### src/rtl/clocktree_gen_param.sv
// Parametrised clock tree: NUM_CH register-generated divided clocks with
// runtime divisors, aligned launch and glitch-free (never-truncated) stops.
module clocktree_gen_param #(
    parameter int NUM_CH = 8,
    parameter int DIV_W  = 16,
    parameter int SEL_W  = 3
) (
    input  logic              clk_i,
    input  logic              rst_n_i,
    input  logic              start,
    input  logic              cfg_we_i,
    input  logic [SEL_W-1:0]  cfg_sel_i,
    input  logic [DIV_W-1:0]  cfg_div_i,
    output logic [NUM_CH-1:0] clk_out,
    output logic [NUM_CH-1:0] tick_o,
    output logic              busy_o
);

    typedef enum logic [1:0] {
        ST_IDLE,
        ST_RUN,
        ST_DRAIN
    } ch_state_e;

    ch_state_e        state_q [NUM_CH];
    ch_state_e        state_d [NUM_CH];
    logic [DIV_W-1:0] cnt_q   [NUM_CH];
    logic [DIV_W-1:0] cnt_d   [NUM_CH];
    logic [DIV_W-1:0] act_q   [NUM_CH];
    logic [DIV_W-1:0] act_d   [NUM_CH];
    logic [DIV_W-1:0] shd_q   [NUM_CH];
    logic [DIV_W-1:0] shd_d   [NUM_CH];
    logic [DIV_W-1:0] nxt_cnt [NUM_CH];

    logic [NUM_CH-1:0] clk_q;
    logic [NUM_CH-1:0] clk_d;
    logic [NUM_CH-1:0] tick_q;
    logic [NUM_CH-1:0] tick_d;
    logic [NUM_CH-1:0] wrap;
    logic [NUM_CH-1:0] nxt_hi;
    logic              busy_q;
    logic              busy_d;
    logic              all_idle;
    logic              launch;

    // Reset divisor 2^(k+1), truncated to DIV_W and clamped to 2.
    function automatic logic [DIV_W-1:0] def_div(input int k);
        logic [63:0] v;
        v = 64'd1 << (k + 1);
        if (v[DIV_W-1:0] < DIV_W'(2)) begin
            return DIV_W'(2);
        end
        return v[DIV_W-1:0];
    endfunction

    always_comb begin
        all_idle = 1'b1;
        for (int k = 0; k < NUM_CH; k++) begin
            if (state_q[k] != ST_IDLE) begin
                all_idle = 1'b0;
            end
        end
        launch = start & all_idle;
    end

    always_comb begin
        for (int k = 0; k < NUM_CH; k++) begin
            nxt_cnt[k] = cnt_q[k] + DIV_W'(1);
            wrap[k]    = (cnt_q[k] == act_q[k] - DIV_W'(1));
            nxt_hi[k]  = (nxt_cnt[k] < (act_q[k] >> 1));
        end
    end

    always_comb begin
        busy_d = 1'b0;
        clk_d  = clk_q;
        tick_d = '0;
        for (int k = 0; k < NUM_CH; k++) begin
            state_d[k] = state_q[k];
            cnt_d[k]   = cnt_q[k];
            act_d[k]   = act_q[k];
            shd_d[k]   = shd_q[k];

            if (cfg_we_i && (cfg_sel_i == SEL_W'(k))) begin
                shd_d[k] = (cfg_div_i < DIV_W'(2)) ? DIV_W'(2) : cfg_div_i;
            end

            unique case (state_q[k])
                ST_IDLE: begin
                    if (launch) begin
                        state_d[k] = ST_RUN;
                        cnt_d[k]   = '0;
                        act_d[k]   = shd_q[k];
                        clk_d[k]   = 1'b1;
                        tick_d[k]  = 1'b1;
                    end
                end
                ST_RUN: begin
                    if (!start && !clk_q[k]) begin
                        state_d[k] = ST_IDLE;
                        cnt_d[k]   = '0;
                        clk_d[k]   = 1'b0;
                    end else if (!start) begin
                        // High phase in progress: let it finish before idling.
                        if (!nxt_hi[k]) begin
                            state_d[k] = ST_IDLE;
                            cnt_d[k]   = '0;
                            clk_d[k]   = 1'b0;
                        end else begin
                            state_d[k] = ST_DRAIN;
                            cnt_d[k]   = nxt_cnt[k];
                        end
                    end else if (wrap[k]) begin
                        cnt_d[k]  = '0;
                        act_d[k]  = shd_q[k];
                        clk_d[k]  = 1'b1;
                        tick_d[k] = 1'b1;
                    end else begin
                        cnt_d[k] = nxt_cnt[k];
                        clk_d[k] = nxt_hi[k];
                    end
                end
                ST_DRAIN: begin
                    if (!nxt_hi[k]) begin
                        state_d[k] = ST_IDLE;
                        cnt_d[k]   = '0;
                        clk_d[k]   = 1'b0;
                    end else begin
                        cnt_d[k] = nxt_cnt[k];
                    end
                end
                default: begin
                    state_d[k] = ST_IDLE;
                    cnt_d[k]   = '0;
                    clk_d[k]   = 1'b0;
                end
            endcase

            if (state_d[k] != ST_IDLE) begin
                busy_d = 1'b1;
            end
        end
    end

    always_ff @(posedge clk_i or negedge rst_n_i) begin
        if (!rst_n_i) begin
            for (int k = 0; k < NUM_CH; k++) begin
                state_q[k] <= ST_IDLE;
                cnt_q[k]   <= '0;
                act_q[k]   <= def_div(k);
                shd_q[k]   <= def_div(k);
            end
            clk_q  <= '0;
            tick_q <= '0;
            busy_q <= 1'b0;
        end else begin
            for (int k = 0; k < NUM_CH; k++) begin
                state_q[k] <= state_d[k];
                cnt_q[k]   <= cnt_d[k];
                act_q[k]   <= act_d[k];
                shd_q[k]   <= shd_d[k];
            end
            clk_q  <= clk_d;
            tick_q <= tick_d;
            busy_q <= busy_d;
        end
    end

    assign clk_out = clk_q;
    assign tick_o  = tick_q;
    assign busy_o  = busy_q;

endmodule

### config.mk
export PLATFORM = asap7
export DESIGN_NAME = clocktree_gen_param
export DESIGN_NICKNAME = d
export VERILOG_FILES = /design/src/rtl/clocktree_gen_param.sv
export SDC_FILE = /design/constraint.sdc
export NUM_CORES = 1
export LEC_CHECK = 0
export BUFFER_PORTS_ARGS = -buffer_cell BUFx4_ASAP7_75t_R
export CAP_MARGIN = 20
export CORE_ASPECT_RATIO = 0.6
export CORE_MARGIN = 1.2
export CORE_UTILIZATION = 60
export CORNER = BC
export CTS_BUF_LIST = BUFx16f_ASAP7_75t_R
export CTS_CLUSTER_SIZE = 12
export DETAILED_ROUTE_END_ITERATION = 8
export PLACE_DENSITY = 0.9
export REMOVE_ABC_BUFFERS = 1
export SETUP_SLACK_MARGIN = 2.0
export SYNTH_ARGS = -nofsm -noshare
export SYNTH_HDL_FRONTEND = slang
export SYNTH_SLANG_ARGS = --single-unit
### constraint.sdc
# times in ps, capacitances in fF
create_clock -name clk_i -period 550 [get_ports clk_i]
set_input_delay 55 -clock clk_i [delete_from_list [all_inputs] [get_ports clk_i]]
set_output_delay 55 -clock clk_i [all_outputs]
set_load 3 [all_outputs]
==> out/qor.txt, run 1 <==
post_cts resized -> 0
Yosys warnings -> 1
RSZ-0062 raised after global routing -> no
Arr. time, crit path -> 485 ps
H-tree levels -> 2
critical path fanouts, max -> 16
Layout fillers -> 3,188
CTS max path bufs -> 3
CTS Buf Count -> 40
outcome -> finished, final reports clean
fin worst setup slack -> 113 ps
routed length per placed instance -> 2.52 um
gr usage total -> 12.4%
Vias -> 30,800
post-route setup TNS -> 0 ps
final setup violation count -> 0
CTS tree -> built
Sink Count -> 417
num rows -> 75
clk_skew -> 8.89 ps
Layout Nets -> 3,371
Yosys cell types -> 45
PwrDens -> 5320 nW/um^2
multi-input logic area -> 235 um^2
Rel. slew slack -> 25.3%
ys async rst share -> 100%
crit path launch type -> flip-flop
Final Max Slew Viols -> 0
Final Instance Area -> 447 um^2
hpwl dp -> 6.39 mm
CP required -> 597 ps
layout cell share with drive strength beyond 1 -> 24.1%
Core ar. -> 692 um^2
largest net degree at the start of global routing -> 108
Post-Syn Area per Cell -> 0.137 um^2
PortBufs -> 39
post-layout util -> 64.5%
commonest cells after routing, fill and taps aside -> DFFASRHQNx1, TIEHIx1, AO21x1, INVx1, NAND2x1
fmax -> 2.29 GHz
Initial Util -> 60.9%
Die Span Y -> 22.9 um
I/O pins -> 40
Leak Pwr -> 261 nW
DRC Markers -> 0
slew of the pin with the lowest slew margin -> 239 ps
area delta synth->final -> 5.87%
synthesized area -> 422 um^2
hold_ws -> 12.2 ps
Pre-antenna DRT Iters -> 4
GP Congestion -> 0.605
Skew-Pair Late Insertion Delay -> 65 ps
HP Class -> input pin to async pin
Post-Place Worst Slack -> 120 ps
Final Hold Violating Endpoints -> 0
Post-Syn Instances -> 3,068
clk slew on worst S/H paths -> 9 ps
sequential element share of the synthesized area -> 37.5%
WL M4 -> 1.78 mm
first-pass GRT wire length -> 13.8 mm
Seq cells post-synth -> 417
routed wl M3 -> 3.91 mm
register area -> 158 um^2
DP Area -> 433 um^2
Worst IR Drop VDD -> 3.35 mV
main flop type after synthesis -> DFFASRHQNx1
Tcrit/Tclk final -> 79.5%
Initial DRC Count -> 997
wl on M2 -> 3.07 mm
vias in the first global route -> 25,800
drt total wl -> 8.92 mm
die footprint -> 840 um^2
Avg Vias per Cell -> 8.71
GRT Residual Overflow -> 0
# diodes -> 0
minimum clock period -> 437 ps
Die Span X -> 36.6 um
Crit. End Element -> flip-flop
antenna-violating nets left -> 0
CTS root buffer -> BUFx16f
Max-Cap Viols -> 0
critical path class -> flip-flop to flip-flop
==> metrics by stage <==
| step | std cells | power [mW] |
|---|---|---|
| floorplan | 3254 | 1.18 |
| global placement | 3493 | 1.24 |
| detailed placement | 3493 | 1.24 |
| CTS | 3538 | 2.37 |
| global route | 3538 | 2.43 |
| finish | 3538 | 2.37 |
==> path summary, 6_finish.rpt <==
kind | slack (ps) | end | start | cells past startpoint
worst min-delay path | 12 | cnt_q[9]$_DFFE_PN0P_ | rst_n_i | 2
worst max register to register | 113 | cnt_q[87]$_DFFE_PN0P_ | cnt_q[82]$_DFFE_PN0P_ | 10
worst min register to register | 36 | act_q[26]$_DFFE_PN0P_ | shd_q[26]$_DFFE_PN0P_ | 1
max in group asynchronous | 379 | act_q[57]$_DFFE_PN0P_ | rst_n_i | 4
min in group clk_i | 20 | shd_q[116]$_DFFE_PN0P_ | cfg_div_i[4] | 2
worst max-delay path | 113 | cnt_q[87]$_DFFE_PN0P_ | cnt_q[82]$_DFFE_PN0P_ | 10
==> layout make-up <==
cell class	instances	share of cell area, %
well taps	188	1.23
clock inverters	3	0.0784
flip-flops and latches	417	35.4
clock buffers	41	2.95
multi-input cells	2180	52.7
tie cells	417	4.08
repair buffers	52	1.20
inverters	240	2.35
==> power breakdown <==
group          internal, mW  switching [mW]
combinational         0.117           0.136
clock                 0.679           0.458
sequential            0.902          0.0815
total                  1.70           0.676
==> routing by layer <==
layer / global-route usage, % / part of all wire [%] / vias to the layer above
M1: - / - / 10900
M2: 33.9 / 34 / 16800
M3: 22.0 / 44 / 2946
M4: 4.07 / 20 / 175
M5: 1.41 / 1.5 / 9
M6: 0 / 0.30 / 0
M7: 0 / 0 / -
==> cells by family after synthesis <==
family                     synth area share [%]
DFF                                        37.5
and+or+nand+nor                            22.7
xor gates and xnor gates                   8.37
other                                    0.0104
adders and majority gates                 0.249
AOI/OAI and AO/OA                          24.5
buffers and inverters                      6.71
==> registers in the layout, summed over array words and instances, names as in the netlist <==
name	flops
state_q	16
tick_o	8
cnt_q	128
clk_out	8
shd_q	128
busy_o	1
act_q	128
==> repair_timing <==
| item | in CTS | in global routing |
|---|---|---|
| setup buffers | 0 | 0 |
| endpoints found under the hold margin | 5 | 0 |
| hold buffers | 1 | 0 |
==> synth_stat cells (all sizes together), types with 38 or more instances <==
| cell | instances | area share, % |
|---|---|---|
| AND4 | 75 | 1.8 |
| OR3 | 116 | 2.4 |
| XOR2 | 57 | 2.2 |
| AOI21 | 93 | 2.6 |
| NAND2 | 215 | 4.5 |
| AND2 | 126 | 2.6 |
| OR4 | 58 | 1.4 |
| AO21 | 305 | 6.4 |
| INV | 240 | 2.5 |
| BUF | 230 | 4.2 |
| AND3 | 136 | 2.8 |
| OR2 | 38 | 0.79 |
| NOR2 | 179 | 3.7 |
| OA21 | 206 | 5.0 |
| DFFASRHQN | 417 | 37 |
| OA211 | 60 | 1.7 |
| OAI21 | 55 | 1.5 |
| XNOR2 | 163 | 6.2 |
==> critical path, stage by stage, from the launching register on <==
cell and delay [ps]:
DFFASRHQNx1 61, OR5x1 76, OR3x1 52, OR5x1 48
AO21x1 22, OA211x2 28, AO31x2 17, OR3x1 26
NAND2x1 43, AND4x1 27, AO21x1 12
Power figures use the tool's default switching activity.
==> inputs of run 2 (changes only) <==
--- a/config.mk
+++ b/config.mk
@@ -5,11 +5,12 @@
 export SDC_FILE = /design/constraint.sdc
 export NUM_CORES = 1
 export LEC_CHECK = 0
+export ABC_AREA = 1
 export BUFFER_PORTS_ARGS = -buffer_cell BUFx4_ASAP7_75t_R
 export CAP_MARGIN = 20
 export CORE_ASPECT_RATIO = 0.6
 export CORE_MARGIN = 1.2
-export CORE_UTILIZATION = 60
+export CORE_UTILIZATION = 58
 export CORNER = BC
 export CTS_BUF_LIST = BUFx16f_ASAP7_75t_R
 export CTS_CLUSTER_SIZE = 12
==> constraint.sdc (replaced) <==
# times in ps, capacitances in fF
create_clock -name clk_i -period 383 [get_ports clk_i]
set_input_delay 38.3 -clock clk_i [delete_from_list [all_inputs] [get_ports clk_i]]
set_output_delay 38.3 -clock clk_i [all_outputs]
set_load 3 [all_outputs]
==> out/qor.txt, run 2 <==
main flop type after synthesis -> DFFASRHQNx1
Die Span X -> 39.3 um (+7.4%)
clk_skew -> 8.77 ps (-0.116 ps)
post-route setup TNS -> 0 ps (unchanged)
CP Cell Sequence -> NOR2x2, NAND2x2, NOR2x2, NAND2x2, NOR2x2, NAND2x2, NOR2x1, XOR2x2, OAI21x1, AOI21x1, NAND3x2, OAI21x1, NOR2x2, OAI21x1
fin worst setup slack -> 11.8 ps (-101 ps)
Seq cells post-synth -> 417 (unchanged)
num rows -> 81 (+8.0%)
sequential element share of the synthesized area -> 33.3% (-4.2 points)
vias in the first global route -> 29,000 (+12%)
Rel. slew slack -> 49.7% (+24 points)
Layout Nets -> 4,177 (+24%)
PwrDens -> 19,200 nW/um^2 (+260%)
Core ar. -> 807 um^2 (+17%)
outcome -> finished, final reports clean
Post-Syn Area per Cell -> 0.129 um^2 (-6.3%)
Avg Vias per Cell -> 7.54 (-13%)
crit path max-delay cell type -> DFFASRHQNx1
WL M4 -> 1.98 mm (+11%)
PortBufs -> 39 (unchanged)
Yosys cell types -> 43 (-4.4%)
GP Congestion -> 0.618 (+2.1%)
Yosys warnings -> 1 (unchanged)
Arr. time, crit path -> 418 ps (-67 ps)
leading cell type in the layout, fill and taps excluded -> NAND2x1
CTS root buffer -> BUFx16f
antenna-violating nets left -> 0 (unchanged)
Post-Place Worst Slack -> 22.7 ps (-97.7 ps)
RSZ-0062 raised after global routing -> no
gr usage total -> 12.3% (-0.14 points)
Layout fillers -> 3,746 (+18%)
critical path fanouts, max -> 16 (unchanged)
# diodes -> 0 (unchanged)
routed length per placed instance -> 2.30 um (-8.7%)
Final Max Slew Viols -> 0 (unchanged)
H-tree levels -> 2 (unchanged)
Leak Pwr -> 284 nW (+9.0%)
critical path class -> flip-flop to flip-flop
Final Instance Area -> 515 um^2 (+15%)
layout cell share with drive strength beyond 1 -> 15.7% (-8.3 points)
dominant cells by area after synthesis -> DFFASRHQNx1, NAND2x1, XOR2x2, NOR2x1, OAI21x1
drt total wl -> 10.0 mm (+12%)
clk slew on worst S/H paths -> 9 ps (about the same)
Sink Count -> 417 (unchanged)
Skew-Pair Late Insertion Delay -> 66 ps (about the same)
Max-Cap Viols -> 0 (unchanged)
die footprint -> 966 um^2 (+15%)
crit path launch type -> flip-flop
Tcrit/Tclk final -> 96.9% (+17 points)
commonest cells after routing, fill and taps aside -> NAND2x1, INVx1, DFFASRHQNx1, TIEHIx1, NOR2x1
Post-Syn Instances -> 3,688 (+20%)
Vias -> 32,900 (+6.7%)
hold_ws -> 9.36 ps (-2.85 ps)
hpwl dp -> 7.64 mm (+20%)
most frequent CP cell -> NOR2x2
CP required -> 429 ps (-168 ps)
Initial Util -> 58.9% (-2.1 points)
CTS tree -> built
Yosys top cell area share -> 33.3% (-4.2 points)
Final Hold Violating Endpoints -> 0 (unchanged)
count leader, synth -> NAND2x1
Crit. End Element -> flip-flop
synthesized area -> 475 um^2 (+13%)
area delta synth->final -> 8.34%
DP Area -> 499 um^2 (+15%)
wl on M2 -> 3.48 mm (+13%)
HP Class -> input pin to async pin
Initial DRC Count -> 808 (-19%)
GRT Residual Overflow -> 0 (unchanged)
slew of the pin with the lowest slew margin -> 161 ps (-78.2 ps)
CTS max path bufs -> 3 (unchanged)
Die Span Y -> 24.6 um (+7.1%)
final setup violation count -> 0 (unchanged)
DRC Markers -> 0 (unchanged)
routed wl M3 -> 4.39 mm (+12%)
CTS Buf Count -> 40 (unchanged)
Yosys top cell by area -> DFFASRHQNx1
first-pass GRT wire length -> 15.6 mm (+13%)
ys async rst share -> 100% (unchanged)
Worst IR Drop VDD -> 7.14 mV (+110%)
Pre-antenna DRT Iters -> 6 (+2)
fmax -> 2.69 GHz (+18%)
biggest regs -> act_q: 128 flops, cnt_q: 128 flops, shd_q: 128 flops
Synth top cells by count -> NAND2x1, INVx1, DFFASRHQNx1
R2R depth -> 14 (+4)
Critical Path Max Stage Delay -> 59 ps (-18 ps)
largest net degree at the start of global routing -> 80 (-26%)
minimum clock period -> 371 ps (-66.1 ps)
I/O pins -> 40 (unchanged)
-- run 2: cell count changes after synthesis, sizes merged, moves of 62 or more --
| cell | change |
|---|---|
| AND4 | -62 |
| AO21 | -112 |
| AOI21 | +91 |
| BUF | -110 |
| INV | +372 |
| NAND2 | +422 |
| NAND3 | +139 |
| NOR2 | +226 |
| OA21 | -185 |
| OAI21 | +221 |
| OR3 | -112 |
| XNOR2 | -152 |
| XOR2 | +185 |
-- run 2: report_power, final --
| group | total (mW) | internal (mW) | switching (mW) |
|---|---|---|---|
| Clock | 1.62 | 0.954 | 0.667 |
| Combinational | 6.02 | 2.35 | 3.67 |
| Sequential | 2.26 | 1.82 | 0.437 |
-- run 2: worst max-delay path, delay by kind of cell, from the launching register on --
kind            cells  cell delay (ps)
xor+xnor            1               31
simple gates        9              178
compound gates      4               72
flops               1               59
-- run 2: timing repair --
item | 4_1_cts | 5_1_grt
setup endpoints to repair | 0 | 17
hold buffers | 3 | 0
setup buffers | 0 | 19
gates resized for setup | 0 | 0
endpoints found under the hold margin | 42 | 0
-- run 2: area by class of cell --
| class | instances | area (um^2) | area share (%) |
|---|---|---|---|
| inverter | 612 | 27.0 | 5.25 |
| clock inverter | 3 | 0.583 | 0.113 |
| sequential | 417 | 158 | 30.7 |
| multi-input combinational | 2538 | 279 | 54.3 |
| timing repair buffer | 128 | 12.6 | 2.46 |
| tap | 203 | 5.92 | 1.15 |
| tie | 417 | 18.2 | 3.54 |
| clock buffer | 40 | 12.8 | 2.49 |
-- run 2: logic make-up after synthesis --
group	after synthesis	share of synthesized area, %
XOR/XNOR	253	8.56
buffers and inverters	732	7.91
flip-flops	417	33.3
adder cells (fa/ha/maj)	14	0.387
AO/OA/AOI/OAI	713	16.5
other	1	0.00921
AND/OR/NAND/NOR	1558	33.4
-- run 2: layer usage --
layer	vias to the layer above	track usage (%)	share of wire (%)
M7	-	0	0
M6	0	0	0.070
M5	8	1.60	1.7
M4	170	4.36	20
M3	2853	21.7	44
M2	17800	33.0	35
M1	12100	-	-
-- run 2: final timing paths --
check | slack, ps | start | end
worst max-delay path | 12 | cnt_q[49]$_DFFE_PN0P_ | cnt_q[51]$_DFFE_PN0P_
worst min-delay path | 9 | rst_n_i | shd_q[82]$_DFFE_PN0P_
worst max register to register | 12 | cnt_q[49]$_DFFE_PN0P_ | cnt_q[51]$_DFFE_PN0P_
worst min register to register | 43 | shd_q[96]$_DFFE_PN0P_ | act_q[96]$_DFFE_PN0P_
max in group asynchronous | 251 | rst_n_i | shd_q[8]$_DFFE_PN1P_
min in group clk_i | 13 | cfg_div_i[12] | shd_q[60]$_DFFE_PN0P_
-- run 2: metrics by stage --
stage / cells / power, mW / utilization [%]
5_1_grt: 4358 / 10.2 / 63.8
2_1_floorplan: 3984 / 7.36 / -
6_report: 4358 / 9.90 / 63.8
3_5_place_dp: 4293 / 8.22 / 61.9
4_1_cts: 4339 / 9.84 / 63.6
3_3_place_gp: 4293 / 8.13 / 61.9
==> inputs of run 3 (changes only) <==
--- a/config.mk
+++ b/config.mk
@@ -10,12 +10,11 @@
 export CAP_MARGIN = 20
 export CORE_ASPECT_RATIO = 0.6
 export CORE_MARGIN = 1.2
-export CORE_UTILIZATION = 58
+export CORE_UTILIZATION = 25
 export CORNER = BC
-export CTS_BUF_LIST = BUFx16f_ASAP7_75t_R
 export CTS_CLUSTER_SIZE = 12
 export DETAILED_ROUTE_END_ITERATION = 8
-export PLACE_DENSITY = 0.9
+export PLACE_DENSITY = 0.53
 export REMOVE_ABC_BUFFERS = 1
 export SETUP_SLACK_MARGIN = 2.0
 export SYNTH_ARGS = -nofsm -noshare
==> constraint.sdc (replaced) <==
# times in ps, capacitances in fF
create_clock -name clk_i -period 333 [get_ports clk_i]
set_input_delay 33.3 -clock clk_i [delete_from_list [all_inputs] [get_ports clk_i]]
set_output_delay 33.3 -clock clk_i [all_outputs]
set_load 3 [all_outputs]
==> out/qor.txt, run 3 (same netlist as run 2, synthesis figures left out) <==
outcome -> finished, violations left
violated checks -> setup timing
Die Span X -> 58.7 um (+49%)
clk_skew -> 10.6 ps (+1.82 ps)
Crit. End Element -> flip-flop
Leak Pwr -> 326 nW (+15%)
post-layout util -> 29.5% (-34 points)
drt total wl -> 11.7 mm (+17%)
Avg Vias per Cell -> 7.08 (-6.1%)
Vias -> 33,900 (+3.2%)
GRT Residual Overflow -> 0 (unchanged)
CTS root buffer -> BUFx16f
hpwl dp -> 8.94 mm (+17%)
routed length per placed instance -> 2.45 um (+6.3%)
Layout Nets -> 4,437 (+6.2%)
RSZ-0062 raised after global routing -> yes
leading cell type in the layout, fill and taps excluded -> INVx1
clk slew on worst S/H paths -> 11 ps (+3 ps)
Die Span Y -> 36.2 um (+47%)
# diodes -> 0 (unchanged)
critical path fanouts, max -> 7 (-9)
Switch Pwr -> 5.81 mW (+22%)
commonest cells after routing, fill and taps aside -> INVx1, NAND2x1, DFFASRHQNx1, TIEHIx1, NOR2x1
CP required -> 385 ps (-45 ps)
Pint -> 6.94 mW (+35%)
Skew-Pair Late Insertion Delay -> 74 ps (+8 ps)
Sink Count -> 417 (unchanged)
antenna-violating nets left -> 0 (unchanged)
gr usage total -> 6.42% (-5.9 points)
Switching Share -> 45.6% (-2.6 points)
area delta synth->final -> 16.9%
HP Class -> input pin to flip-flop
Logic pwr share -> 61.6% (+0.8 points)
Layout fillers -> 8,527 (+130%)
num rows -> 124 (+53%)
Core ar. -> 1880 um^2 (+130%)
Post-Place Cells -> 4,626 (+7.8%)
I/O pins -> 40 (unchanged)
post-route setup TNS -> -12.3 ps (-12.3 ps)
Worst IR Drop VDD -> 7.03 mV (-1.5%)
layout cell share with drive strength beyond 1 -> 22.8% (+7.0 points)
clock share of power -> 18.8% (+2.4 points)
CTS tree -> built
vias in the first global route -> 28,300 (-2.3%)
CTS Buf Count -> 40 (unchanged)
minimum clock period -> 335 ps (-36.1 ps)
Max-Cap Viols -> 0 (unchanged)
H-tree levels -> 2 (unchanged)
first-pass GRT wire length -> 17.1 mm (+9.5%)
biggest regs -> act_q: 128 flops, cnt_q: 128 flops, shd_q: 128 flops
fmax -> 2.98 GHz (+11%)
largest net degree at the start of global routing -> 53 (-34%)
PwrDens -> 23,000 nW/um^2 (+19%)
crit path launch type -> flip-flop
Initial Util -> 25.2% (-34 points)
GP Congestion -> 0.577 (-6.7%)
PortBufs -> 39 (unchanged)
slew of the pin with the lowest slew margin -> 168 ps (+7.10 ps)
final setup violation count -> 18 (+18)
Arr. time, crit path -> 387 ps (-31 ps)
DRC Markers -> 0 (unchanged)
CTS max path bufs -> 3 (unchanged)
Tcrit/Tclk final -> 101% (+3.7 points)
Initial DRC Count -> 675 (-16%)
power share of the sequential group -> 19.6% (-3.2 points)
Rel. slew slack -> 47.5% (-2.2 points)
Final Max Slew Viols -> 0 (unchanged)
Pre-antenna DRT Iters -> 4 (-2)
fin worst setup slack -> -2.10 ps (-13.9 ps)
die footprint -> 2120 um^2 (+120%)
critical path class -> flip-flop to flip-flop
Final Hold Violating Endpoints -> 0 (unchanged)
Final Instance Count excl. Fillers -> 4,790 (+9.9%)
run 3: repair_timing:
action / in CTS / in global routing
hold endpoints to repair: 152 / 0
resized for setup: 12 / 135
hold buffers: 18 / 0
cloned: 2 / 13
pin swaps: 29 / 128
setup buffers: 22 / 65
setup endpoints to repair: 92 / 250
run 3: cell type report:
type | count | area, um^2 | area share (%)
tie | 417 | 18.2 | 3.29
timing repair buffer | 388 | 37.8 | 6.81
inverter | 612 | 27.1 | 4.89
clock buffer | 42 | 17.6 | 3.17
tap | 374 | 10.9 | 1.96
sequential | 417 | 158 | 28.5
clock inverter | 2 | 0.292 | 0.0525
multi-input combinational | 2538 | 285 | 51.4
run 3: worst max-delay path, cell delays in order (launching register included):
cell and delay, ps:
DFFASRHQNx1 49, NAND2x2 17, NOR2x2 10, NAND2x2 11, NOR2x2 10, NAND3x1 18, INVx2 9, NAND2x2 12
NOR2x2 14, NAND2x2 19, NOR2x2 16, XOR2x2 27, XOR2x2 23, BUFx6f 15, NAND3x2 18, BUFx6f 21
NAND3x1 12, NAND2x2 9
run 3: layer usage:
layer | GRT usage, % | routed length, um
M7 | 0 | 0
M6 | 0 | 2
M5 | 0.710 | 169
M4 | 1.81 | 1220
M3 | 9.97 | 4520
M2 | 19.2 | 5800
run 3: path summary, 6_finish.rpt:
check / end / depth (start not counted) / start / slack, ps
max: act_q[102]$_DFFE_PN0P_ / 17 / act_q[97]$_DFFE_PN0P_ / -2
min: shd_q[118]$_DFFE_PN0P_ / 4 / cfg_div_i[6] / 15
max reg2reg: act_q[102]$_DFFE_PN0P_ / 17 / act_q[97]$_DFFE_PN0P_ / -2
min reg2reg: act_q[98]$_DFFE_PN1P_ / 3 / shd_q[98]$_DFFE_PN1P_ / 43
max in group asynchronous: shd_q[23]$_DFFE_PN1P_ / 5 / rst_n_i / 198
min in group asynchronous: shd_q[6]$_DFFE_PN0P_ / 4 / rst_n_i / 20
run 3: power by group through the flow:
stage / Clock, mW / Combinational [mW] / Sequential (mW)
6_report: 2.40 / 7.85 / 2.50
5_1_grt: 2.50 / 8.20 / 2.53
4_1_cts: 2.43 / 7.45 / 2.50
3_5_place_dp: 0 / 7.35 / 2.52
3_3_place_gp: 0 / 7.34 / 2.52
2_1_floorplan: 0 / 5.88 / 2.59
run 3: through the flow:
stage	setup WS [ps]	hold WS [ps]	total power, mW	cell area (um^2)
global placement	-3.57	46.4	9.86	519
detailed placement	-5.37	46.7	9.87	519
global route	-13.8	13.1	13.2	555
CTS	0.379	4.71	12.4	541
floorplan	-85.6	7.51	8.47	483
finish	-2.10	15.2	12.7	555
